File: config.mk
export PLATFORM = ihp-sg13g2
export DESIGN_NAME = fpga_cmd_rx_flat
export DESIGN_NICKNAME = d
export VERILOG_FILES = /design/src/rtl/fpga_cmd_rx_pkg.sv /design/src/rtl/fpga_cmd_rx_if.sv /design/src/rtl/fpga_cmd_rx_spi_sync_edge.sv /design/src/rtl/fpga_cmd_rx.sv /design/src/flat_wrapper.sv
export SDC_FILE = /design/constraint.sdc
export NUM_CORES = 1
export LEC_CHECK = 0
export BUFFER_PORTS_ARGS = -buffer_cell sg13g2_buf_4
export CORE_MARGIN = 35
export CORE_UTILIZATION = 35
export DETAILED_ROUTE_END_ITERATION = 7
export PLACE_DENSITY_LB_ADDON = 0.15
export SETUP_SLACK_MARGIN = 0.4
export SLEW_MARGIN = 20
export SYNTH_ARGS = -nofsm -noshare
export SYNTH_HDL_FRONTEND = slang
export SYNTH_SLANG_ARGS = --single-unit
File: constraint.sdc
create_clock -name i_pck0 -period 1.6 [get_ports i_pck0]
set_clock_uncertainty 0.1 [all_clocks]
set_input_delay 0.08 -clock i_pck0 [delete_from_list [all_inputs] [get_ports i_pck0]]
set_output_delay 0.08 -clock i_pck0 [all_outputs]
set_load 0.03 [all_outputs]
File: src/rtl/fpga_cmd_rx_pkg.sv
// Shared constants for the SPI command receiver: command codes, LF major modes
// and the receive FSM state encoding.
package fpga_cmd_pkg;

  typedef enum logic [3:0] {
    CMD_NOP                       = 4'd0,
    CMD_SET_CONFREG               = 4'd1,
    CMD_SET_DIVISOR               = 4'd2,
    CMD_SET_EDGE_DETECT_THRESHOLD = 4'd3,
    CMD_READ                      = 4'd15
  } cmd_e;

  typedef enum logic [2:0] {
    MODE_READER      = 3'd0,
    MODE_EDGE_DETECT = 3'd1,
    MODE_PASSTHRU    = 3'd2,
    MODE_ADC         = 3'd3,
    MODE_OFF         = 3'd7
  } lf_mode_e;

  typedef enum logic [1:0] {
    ST_IDLE   = 2'd0,
    ST_SHIFT  = 2'd1,
    ST_COMMIT = 2'd2
  } rx_state_e;

  // The bit counter must hold FRAME_W+1 so that long frames stay distinguishable.
  function automatic int cnt_width(input int frame_w);
    return $clog2(frame_w + 2);
  endfunction

endpackage

File: src/rtl/fpga_cmd_rx_if.sv
// SPI pin bundle between the ARM (master) and the FPGA command receiver (slave).
interface fpga_cmd_rx_if;
  logic spck;
  logic mosi;
  logic ncs;
  logic miso;

  modport master (output spck, output mosi, output ncs, input miso);
  modport slave  (input spck, input mosi, input ncs, output miso);
endinterface

File: src/rtl/fpga_cmd_rx_spi_sync_edge.sv
// Multi-flop synchroniser for one asynchronous SPI pin, followed by one extra
// flop so rising and falling edges can be seen as single-cycle pulses.
module spi_sync_edge #(
  parameter int STAGES = 2
) (
  input  logic i_clk,
  input  logic i_nreset,
  input  logic i_d,
  output logic o_level,
  output logic o_rise,
  output logic o_fall
);

  logic [STAGES-1:0] r_sync;
  logic              r_prev;

  // Flops clear to 0 so that a chip select still low after reset never
  // produces a falling edge and a half-received frame is silently dropped.
  always_ff @(posedge i_clk) begin
    if (!i_nreset) begin
      r_sync <= '0;
      r_prev <= 1'b0;
    end else begin
      r_sync <= {r_sync[STAGES-2:0], i_d};
      r_prev <= r_sync[STAGES-1];
    end
  end

  assign o_level = r_sync[STAGES-1];
  assign o_rise  = r_sync[STAGES-1] & ~r_prev;
  assign o_fall  = ~r_sync[STAGES-1] & r_prev;

endmodule

File: src/rtl/fpga_cmd_rx.sv
// SPI command receiver on the pck0 domain: captures fixed-length frames, writes
// strobed configuration registers, checks frame length and serves readback.
module fpga_cmd_rx
  import fpga_cmd_pkg::*;
#(
  parameter int CMD_W       = 4,
  parameter int DATA_W      = 12,
  parameter int NUM_REGS    = 3,
  parameter int SYNC_STAGES = 2,
  parameter int AUTO_SRC    = 0,
  parameter int AUTO_LSB    = 6,
  parameter int AUTO_MODE   = int'(MODE_EDGE_DETECT),
  parameter int AUTO_DST    = 2,
  parameter int AUTO_VAL    = 127
) (
  input  logic                       i_pck0,
  input  logic                       i_nreset,
  fpga_cmd_rx_if.slave               spi,
  output logic [NUM_REGS*DATA_W-1:0] o_regs,
  output logic [NUM_REGS-1:0]        o_wr_stb,
  output logic                       o_frame_err
);

  localparam int FRAME_W  = CMD_W + DATA_W;
  localparam int CNT_W    = cnt_width(FRAME_W);
  localparam int READ_CMD = (2 ** CMD_W) - 1;
  localparam logic [CNT_W-1:0] CNT_FULL = CNT_W'(FRAME_W);
  localparam logic [CNT_W-1:0] CNT_SAT  = CNT_W'(FRAME_W + 1);

  logic w_spck_level, w_spck_rise, w_spck_fall;
  logic w_mosi_level, w_mosi_rise, w_mosi_fall;
  logic w_ncs_level,  w_ncs_rise,  w_ncs_fall;
  logic w_unused;

  spi_sync_edge #(.STAGES(SYNC_STAGES)) u_spck_sync (
    .i_clk    (i_pck0),
    .i_nreset (i_nreset),
    .i_d      (spi.spck),
    .o_level  (w_spck_level),
    .o_rise   (w_spck_rise),
    .o_fall   (w_spck_fall)
  );

  spi_sync_edge #(.STAGES(SYNC_STAGES)) u_mosi_sync (
    .i_clk    (i_pck0),
    .i_nreset (i_nreset),
    .i_d      (spi.mosi),
    .o_level  (w_mosi_level),
    .o_rise   (w_mosi_rise),
    .o_fall   (w_mosi_fall)
  );

  spi_sync_edge #(.STAGES(SYNC_STAGES)) u_ncs_sync (
    .i_clk    (i_pck0),
    .i_nreset (i_nreset),
    .i_d      (spi.ncs),
    .o_level  (w_ncs_level),
    .o_rise   (w_ncs_rise),
    .o_fall   (w_ncs_fall)
  );

  assign w_unused = w_spck_level ^ w_mosi_rise ^ w_mosi_fall ^ w_ncs_level;

  rx_state_e           r_state;
  logic [FRAME_W-1:0]  r_shift;
  logic [CNT_W-1:0]    r_bit_cnt;
  logic [FRAME_W-1:0]  r_rd_buf;
  logic [FRAME_W-1:0]  r_rd_sh;
  logic                r_miso;
  logic [DATA_W-1:0]   r_regs [NUM_REGS];
  logic [NUM_REGS-1:0] r_wr_stb;
  logic                r_frame_err;

  logic [CMD_W-1:0]    w_cmd;
  logic [DATA_W-1:0]   w_data;
  logic                w_valid;
  logic                w_is_write;
  logic                w_auto_hit;

  assign w_cmd      = r_shift[FRAME_W-1 -: CMD_W];
  assign w_data     = r_shift[DATA_W-1:0];
  assign w_valid    = (r_bit_cnt == CNT_FULL);
  assign w_is_write = (int'(w_cmd) >= 1) && (int'(w_cmd) <= NUM_REGS);
  assign w_auto_hit = (int'(w_cmd) == AUTO_SRC + 1) &&
                      (w_data[AUTO_LSB +: 3] == 3'(AUTO_MODE));

  // Receive FSM. A spck rise in the same cycle as the ncs rise is shifted in
  // before the move to COMMIT, so the closing bit is never lost.
  always_ff @(posedge i_pck0) begin
    if (!i_nreset) begin
      r_state     <= ST_IDLE;
      r_shift     <= '0;
      r_bit_cnt   <= '0;
      r_rd_buf    <= '0;
      r_rd_sh     <= '0;
      r_miso      <= 1'b0;
      r_wr_stb    <= '0;
      r_frame_err <= 1'b0;
      for (int i = 0; i < NUM_REGS; i++) begin
        r_regs[i] <= '0;
      end
    end else begin
      r_wr_stb    <= '0;
      r_frame_err <= 1'b0;
      case (r_state)
        ST_IDLE: begin
          r_miso <= 1'b0;
          if (w_ncs_fall) begin
            r_shift   <= '0;
            r_bit_cnt <= '0;
            r_miso    <= r_rd_buf[FRAME_W-1];
            r_rd_sh   <= {r_rd_buf[FRAME_W-2:0], 1'b0};
            r_state   <= ST_SHIFT;
          end
        end
        ST_SHIFT: begin
          if (w_spck_rise) begin
            r_shift <= {r_shift[FRAME_W-2:0], w_mosi_level};
            if (r_bit_cnt != CNT_SAT) begin
              r_bit_cnt <= r_bit_cnt + CNT_W'(1);
            end
          end
          if (w_spck_fall) begin
            r_miso  <= r_rd_sh[FRAME_W-1];
            r_rd_sh <= {r_rd_sh[FRAME_W-2:0], 1'b0};
          end
          if (w_ncs_rise) begin
            r_state <= ST_COMMIT;
          end
        end
        ST_COMMIT: begin
          r_miso   <= 1'b0;
          r_rd_buf <= '0;
          r_state  <= ST_IDLE;
          if (!w_valid) begin
            r_frame_err <= 1'b1;
          end else if (w_cmd == '0) begin
            r_rd_buf <= '0;
          end else if (w_is_write) begin
            // Auto-default first so a frame write to the same register overrides it.
            if (w_auto_hit) begin
              r_regs[AUTO_DST]   <= DATA_W'(AUTO_VAL);
              r_wr_stb[AUTO_DST] <= 1'b1;
            end
            for (int i = 0; i < NUM_REGS; i++) begin
              if (int'(w_cmd) == i + 1) begin
                r_regs[i]   <= w_data;
                r_wr_stb[i] <= 1'b1;
              end
            end
          end else if (int'(w_cmd) == READ_CMD) begin
            for (int i = 0; i < NUM_REGS; i++) begin
              if (w_data == DATA_W'(i)) begin
                r_rd_buf <= FRAME_W'(r_regs[i]);
              end
            end
          end else begin
            r_frame_err <= 1'b1;
          end
        end
        default: r_state <= ST_IDLE;
      endcase
    end
  end

  for (genvar g = 0; g < NUM_REGS; g++) begin : g_regs_out
    assign o_regs[g*DATA_W +: DATA_W] = r_regs[g];
  end

  assign o_wr_stb    = r_wr_stb;
  assign o_frame_err = r_frame_err;
  assign spi.miso    = r_miso;

endmodule
File: src/flat_wrapper.sv
// flat-port wrapper written by rule: the top's interface ports become plain ports
module fpga_cmd_rx_flat import fpga_cmd_pkg::*;
#(
  parameter int CMD_W       = 4,
  parameter int DATA_W      = 12,
  parameter int NUM_REGS    = 3,
  parameter int SYNC_STAGES = 2,
  parameter int AUTO_SRC    = 0,
  parameter int AUTO_LSB    = 6,
  parameter int AUTO_MODE   = int'(MODE_EDGE_DETECT),
  parameter int AUTO_DST    = 2,
  parameter int AUTO_VAL    = 127
)
  (i_pck0, i_nreset, o_regs, o_wr_stb, o_frame_err, spi_spck, spi_mosi, spi_ncs, spi_miso);
  fpga_cmd_rx_if spi_i ();
  input  logic i_pck0;
  input  logic i_nreset;
  output logic [NUM_REGS*DATA_W-1:0] o_regs;
  output logic [NUM_REGS-1:0] o_wr_stb;
  output logic o_frame_err;
  input wire logic [$bits(spi_i.spck)-1:0] spi_spck;
  input wire logic [$bits(spi_i.mosi)-1:0] spi_mosi;
  input wire logic [$bits(spi_i.ncs)-1:0] spi_ncs;
  output wire logic [$bits(spi_i.miso)-1:0] spi_miso;
  assign spi_i.spck = spi_spck;
  assign spi_i.mosi = spi_mosi;
  assign spi_i.ncs = spi_ncs;
  assign spi_miso = spi_i.miso;
  fpga_cmd_rx #(.CMD_W(CMD_W), .DATA_W(DATA_W), .NUM_REGS(NUM_REGS), .SYNC_STAGES(SYNC_STAGES), .AUTO_SRC(AUTO_SRC), .AUTO_LSB(AUTO_LSB), .AUTO_MODE(AUTO_MODE), .AUTO_DST(AUTO_DST), .AUTO_VAL(AUTO_VAL)) u_core (.i_pck0(i_pck0), .i_nreset(i_nreset), .spi(spi_i), .o_regs(o_regs), .o_wr_stb(o_wr_stb), .o_frame_err(o_frame_err));
endmodule
==> results of run 1 <==
metal layers:
layer | global-route usage [%] | wire length, µm | vias to the layer above
Metal1 | - | - | 2231
Metal2 | 12.6 | 10800 | 1955
Metal3 | 7.96 | 8280 | 114
Metal4 | 0 | 540 | 0
Metal5 | 0 | 0 | -
cell families after synthesis:
family,Yosys count
compound gates,122
mux,15
buf+inv,79
flops,99
simple gates,182
other cells,1
repair_timing:
action,in CTS,in global routing
hold endpoints to repair,8,0
setup endpoints to repair,74,87
cloned,0,0
hold buffers,4,0
gates resized for setup,53,47
setup buffers,31,19
pin swaps,20,18
power by group:
part	total [W]	internal [W]	switching (W)
clock network	0.00228	0.00152	0.000756
logic	0.000143	0.0000553	0.0000875
registers	0.00338	0.00337	0.00000628
through the flow:
stage	utilization [%]	total power (W)	hold slack (ps)	cells
global placement	42.7	0.00352	138	654
finish	50.7	0.00580	18.2	738
floorplan	-	0.00348	71.3	596
CTS	49.0	0.00583	8.04	719
detailed placement	42.7	0.00352	139	654
global route	50.7	0.00595	47.7	738
critical path, delay by kind of cell, from the launching register on:
family                 cells  cell delay (ps)
buffers and inverters      4              340
flip-flops                 1              190
AND/OR/NAND/NOR            3              600
worst paths after layout:
kind | start | slack (ps) | endpoint | depth (start not counted)
max | u_core.r_state[0] | 280 | u_core.o_wr_stb[2] | 7
max reg2reg | u_core.r_state[0] | 280 | u_core.o_wr_stb[2] | 7
min reg2reg | u_core.u_spck_sync.r_sync[0] | 160 | u_core.u_spck_sync.r_sync[1] | 1
min | i_nreset | 20 | u_core.r_shift[0] | 3
state kept, by name, indices dropped and copies added, names as in the netlist:
signal / flops
u_core.r_regs: 36
u_core.r_shift: 16
u_core.r_rd_sh: 15
u_core.r_rd_buf: 12
u_core.r_bit_cnt: 5
u_core.o_wr_stb: 3
u_core.r_state: 2
u_core.u_mosi_sync.r_sync: 2
u_core.u_ncs_sync.r_sync: 2
u_core.u_spck_sync.r_sync: 2
u_core.o_frame_err: 1
u_core.spi.miso: 1
u_core.u_ncs_sync.r_prev: 1
u_core.u_spck_sync.r_prev: 1
final cells by class:
type	instances	share of cell area [%]
clock buffers	17	6.23
clock inverters	13	0.588
inverters	30	1.40
multi-input cells	319	28.8
flip-flops and latches	99	40.4
tie cells	99	5.97
repair buffers	161	16.6
cells in the mapped netlist:
cell type and count:
buf_2 10, and3_1 4, nand3_1 25, nand4_1 23
mux2_1 15, tiehi 1, a221oi_1 11, buf_4 3
nor4_2 1, nor2_1 5, nand3b_1 1, nand2b_1 6
nor2b_1 7, a21oi_1 28, or2_1 2, dfrbpq_1 99
buf_1 36, a22oi_1 18, or4_1 3, inv_1 30
nor3_2 2, nor3_1 31, nand2_1 30, o21ai_1 53
a21o_1 12, nor4_1 17, and2_1 23, or3_1 2
==> summary.md, run 1 <==
| Metric | Value |
|---|---|
| Status | `finished, violations left` |
| Failing checks | `max-fanout violations` |
| Global-route wire length before repair | `29700 µm` |
| Cts bufs inserted | `17` |
| # port buffers | `45` |
| Yosys top cell area share | `roughly 56%` |
| Area of the core | `23700 µm²` |
| Unrepaired setup endpoints after global routing | `true` |
| PD cells | `482 nW/µm²` |
| Largest net degree at the start of global routing | `17` |
| Die area | `51700 µm²` |
| Max Cap Viol | `0` |
| Final slew viol count | `0` |
| CTS tree | `built` |
| Worst Path Max Fanout | `8` |
| Vias in the first global route | `4269` |
| Initial Util | `36.5%` |
| FMAX | `0.757 GHz` |
| Mean post-synth cell area | `17.4 µm²` |
| Dpl hpwl | `~14000 µm` |
| Fillcell total | `around 1400` |
| Setup CP Type | `reg -> reg` |
| Die X | `227 µm` |
| Pre-CTS WS | `150 ps` |
| Gr ovfl total | `0` |
| Remaining antenna violation count after routing | `0` |
| Area Growth Syn to Fin | `39.0%` |
| Most frequent cells in the layout | `tiehi (99), dfrbpq_1 (94), buf_1 (63)` |
| Synthesized netlist cell count | `498` |
| CP max stage cell | `or3_2` |
| Synth top area cells | `dfrbpq_1 (56%), o21ai_1 (5.6%), nor3_1 (3.2%)` |
| Vias post-DR | `4300` |
| Final instance area | `12000 µm²` |
| Rel. slew slack | `87.6%` |
| Post-synthesis compound-gate area fraction | `between 10 and 15%` |
| Nets | `732` |
| Overall Global Routing Usage | `5.03%` |
| Max-fanout violation count | `1` |
| HP Class | `in -> reg` |
| Peak VDD IR | `0.00667 V` |
| Diodes inserted | `0` |
| Final period utilization | `82.6%` |
| CTS root buf | `buf_8` |
| CP required | `1690 ps` |
| Synth area leader | `dfrbpq_1` |
| Die H | `around 230 µm` |
| Post-synthesis mux area share | `under 10%` |
| Worst slew pin tran | `slightly above 300 ps` |
| Worst path cell trace | `nand3b_1 > buf_1 > or4_1 > buf_8 > or3_2 > buf_1 > inv_1` |
| Share of layout cells above drive strength 1 | `20.5%` |
| Placer Congestion | `0.475` |
| Fin crit period | `1320 ps` |
| Initial DRT Pass Iterations | `4` |
| Arr. time, crit path | `1410 ps` |
| XOR/XNOR share of the synthesized area | `0%` |
| Site Rows | `40` |
| Most numerous cell on the critical path | `buf_1` |
| CTS Buffer Depth | `2` |
| Vias per cell | `between 5 and 6` |
| Simple-gate area share of the yosys netlist | `20.0%` |
| Final hold viol count | `0` |
| Crit path capture type | `flip-flop` |
| Sequential share of the synthesized area | `56.0%` |
| Clk slew on worst S/H paths | `30 ps` |
| Endpoints failing setup | `0` |
| Starting DRT DRC Count | `248` |
| # Taps | `0` |
| CTS HTree Levels | `4` |
| Initial antenna violation count | `0` |
| # DRC | `0` |
| Combinational family with the most area after synthesis | `simple AND/OR/NAND/NOR gates` |
| Final worst-path setup slack | `279 ps` |
| Multi-input logic area | `3470 µm²` |
| Dpl cell area | `10100 µm²` |
| FF+latch area | `around 4900 µm²` |
| P_leak | `802 nW` |
| Io pins | `46` |
| Unique masters post-synth | `28` |
| Most common cell after layout, fill and taps aside | `tiehi` |
| CTS sink cnt | `99` |
| Yosys reg bits | `99` |
| Cell Area, Synth | `8660 µm²` |
| Syn. warnings | `1` |
| Max stage delay on crit path | `260 ps` |
| Wire per inst | `26.6 µm` |
| CP Launch Type | `flip-flop` |
| Skew-Pair Late Insertion Delay | `300 ps` |
| Sum Neg Setup Slack | `0 ps` |
| Final WL | `19600 µm` |
Note: power is estimated with default switching activity, not from simulation.
==> run 2: changes to the inputs <==
- clock period: 1.6 -> 1.08 ns (I/O delays scaled with it)
==> run 2 against run 1 <==
The flow finishes with violations (negative hold slack, max-fanout violations, negative setup slack). Clock power is 50% higher. Highest routed layer is now Metal5. Setup slack worse by 420 ps. Largest cell class unchanged. Combinational power is 73% higher. Clock-buffer cell count stayed put. First-iteration DRC count is 17% lower. Sequential cell count stayed put. Die area stayed put.
==> summary.md, run 2 (synthesized netlist as in run 1, its figures left out) <==
| Metric | Value |
|---|---|
| Status | `finished, violations left` |
| Failing checks | `negative hold slack, max-fanout violations, negative setup slack` |
| Global-route wire length before repair | `a little over 30000 µm` |
| Vias in the first global route | `4607` |
| Most common cell after layout, fill and taps aside | `buf_1` |
| Most frequent cells in the layout | `buf_1 (106), tiehi (99), buf_8 (73)` |
| Sw Share | `15.2%` |
| Overall Global Routing Usage | `under 10%` |
| Final slew viol count | `0` |
| Share of layout cells above drive strength 1 | `between 20 and 30%` |
| Die X | `~230 µm` |
| Die H | `227 µm` |
| Vias post-DR | `4458` |
| Metal4 Use GR | `0%` |
| CP required | `roughly 1200 ps` |
| Worst Path Max Fanout | `8` |
| CTS Buffer Depth | `2` |
| Setup crit start | `u_core.r_bit_cnt[1]` |
| Vias per cell | `5.52` |
| Io pins | `46` |
| Clk slew on worst S/H paths | `30 ps` |
| Diodes inserted | `0` |
| Final period utilization | `113%` |
| Worst reg-to-reg setup slack | `-140 ps` |
| Setup CP Type | `reg -> reg` |
| CTS tree | `built` |
| PD cells | `about 650 nW/µm²` |
| Fin util | `56.4%` |
| Reg2reg start | `u_core.r_bit_cnt[1]` |
| Combinational power share | `2.8%` |
| CTS HTree Levels | `4` |
| Worst slew pin tran | `228 ps` |
| Hold Path Stages | `4` |
| Worst path cell trace | `or2_1 > buf_4 > nor4_2 > nand4_1 > buf_4 > buf_8 > o21ai_1` |
| Final hold slack | `-58.9 ps` |
| Unrepaired setup endpoints after global routing | `true` |
| # port buffers | `45` |
| P_leak | `759 nW` |
| Max-fanout violation count | `1` |
| Skew-Pair Late Insertion Delay | `300 ps` |
| Area of the core | `between 20000 and 25000 µm²` |
| CP Depth | `7` |
| Area Growth Syn to Fin | `54.6%` |
| Share of total power in the clock network | `39.5%` |
| CP Launch Type | `flip-flop` |
| Placer Congestion | `0.482` |
| Die area | `slightly above 50000 µm²` |
| Site Rows | `40` |
| Final WL | `20600 µm` |
| FMAX | `0.820 GHz` |
| Register bank with the most flops | `u_core.r_regs` |
| Final hold viol count | `1` |
| # DRC | `0` |
| Largest net degree at the start of global routing | `17` |
| Peak VDD IR | `0.0347 V` |
| Metal2 Usage GRT | `13.0%` |
| Top delay family on crit path | `simple AND/OR/NAND/NOR gates` |
| Remaining antenna violation count after routing | `0` |
| Reg2reg end | `u_core.r_rd_buf[3]` |
| Dpl hpwl | `15500 µm` |
| Worst Setup EP | `u_core.r_rd_buf[3]` |
| Arr. time, crit path | `about 1300 ps` |
| Initial antenna violation count | `0` |
| Initial Util | `a little over a third` |
| Cts bufs inserted | `17` |
| Initial DRT Pass Iterations | `4` |
| Final instance area | `13400 µm²` |
| GR Util Metal3 | `8.50%` |
| HP Class | `in -> reg` |
| Wire per inst | `25.5 µm` |
| Most numerous cell on the critical path | `buf_4` |
| Gr ovfl total | `0` |
| Sum Neg Setup Slack | `-7970 ps` |
| Rel. slew slack | `90.9%` |
| Nets | `801` |
| Int Pwr | `0.00737 W` |
| Starting DRT DRC Count | `205` |
| Max Cap Viol | `0` |
| # Taps | `0` |
| Crit path capture type | `flip-flop` |
| CP bufs+invs | `3` |
| Reg2reg path depth | `7` |
| CTS root buf | `buf_8` |
| Fin crit period | `1220 ps` |
| CTS sink cnt | `99` |
| Flip-flop count of the largest register after layout | `36` |
| Dpl cell area | `11100 µm²` |
| Sequential power share | `between 50 and 60%` |
| Sw power | `about 0.0013 W` |
| Max stage delay on crit path | `180 ps` |
| Endpoints failing setup | `between 80 and 90` |
| # hold bufs at CTS | `3` |
| GRT Max-Usage Layer | `Metal2` |
| CP max stage cell | `dfrbpq_2` |
| Final worst-path setup slack | `-140 ps` |
| Top Registers | `u_core.r_regs (36), u_core.r_shift (16), u_core.r_rd_sh (15)` |
[run 2: cell count changes in the layout (fill, tap and decap cells not counted), sizes merged]
cell / delta
buf: +70
dlygate4sd3: -1
[run 2: worst min-delay path by stage]
| stage | start | to |
|---|---|---|
| 4_1_cts | i_nreset | u_core.o_frame_err |
| 5_1_grt | i_nreset | u_core.o_frame_err |
| 3_3_place_gp | spi_mosi | u_core.u_mosi_sync.r_sync[0] |
| 6_report | i_nreset | u_core.o_frame_err |
| 2_1_floorplan | spi_mosi | u_core.u_mosi_sync.r_sync[0] |
| 3_5_place_dp | spi_mosi | u_core.u_mosi_sync.r_sync[0] |
[run 2: routing by layer]
layer / vias to the layer above / routed length [µm]
Metal2: 2027 / 11500
Metal5: - / 3
Metal4: 2 / 296
Metal1: 2373 / -
Metal3: 56 / 8780
[run 2: tightest hold or removal path, cell delays in order]
cell and delay [ps]:
buf_4 60, nand3b_1 60, buf_2 90, a21oi_2 40
[run 2: power groups by stage]
| stage | registers [W] | clock network (W) | logic [W] |
|---|---|---|---|
| after floorplan | 0.00505 | 0 | 0.000131 |
| after detailed placement | 0.00505 | 0 | 0.000187 |
| after global routing | 0.00501 | 0.00361 | 0.000271 |
| final | 0.00501 | 0.00343 | 0.000247 |
| after CTS | 0.00501 | 0.00348 | 0.000213 |
| after global placement | 0.00505 | 0 | 0.000184 |
[run 2: layout make-up]
type                            instances  area [µm²]
Clock buffer                           17         749
Tie cell                               99         719
Timing Repair Buffer                  230        3170
Sequential cell                        99        4930
Inverter                               30         171
Multi-Input combinational cell        319        3570
Fill cell                            1277       10300
Clock inverter                         13        70.8
[run 2: timing repair]
item	in CTS	in global routing
pin swaps	33	21
setup endpoints to repair	132	132
gates resized for setup	127	43
hold endpoints to repair	4	1
setup buffers	37	18
[run 2: per-stage QoR]
step	std cells	worst slack, ps	power [W]
3_3_place_gp	719	-193	0.00523
4_1_cts	789	-139	0.00870
5_1_grt	807	-235	0.00889
2_1_floorplan	596	-121	0.00518
3_5_place_dp	719	-206	0.00524
6_report	807	-140	0.00868
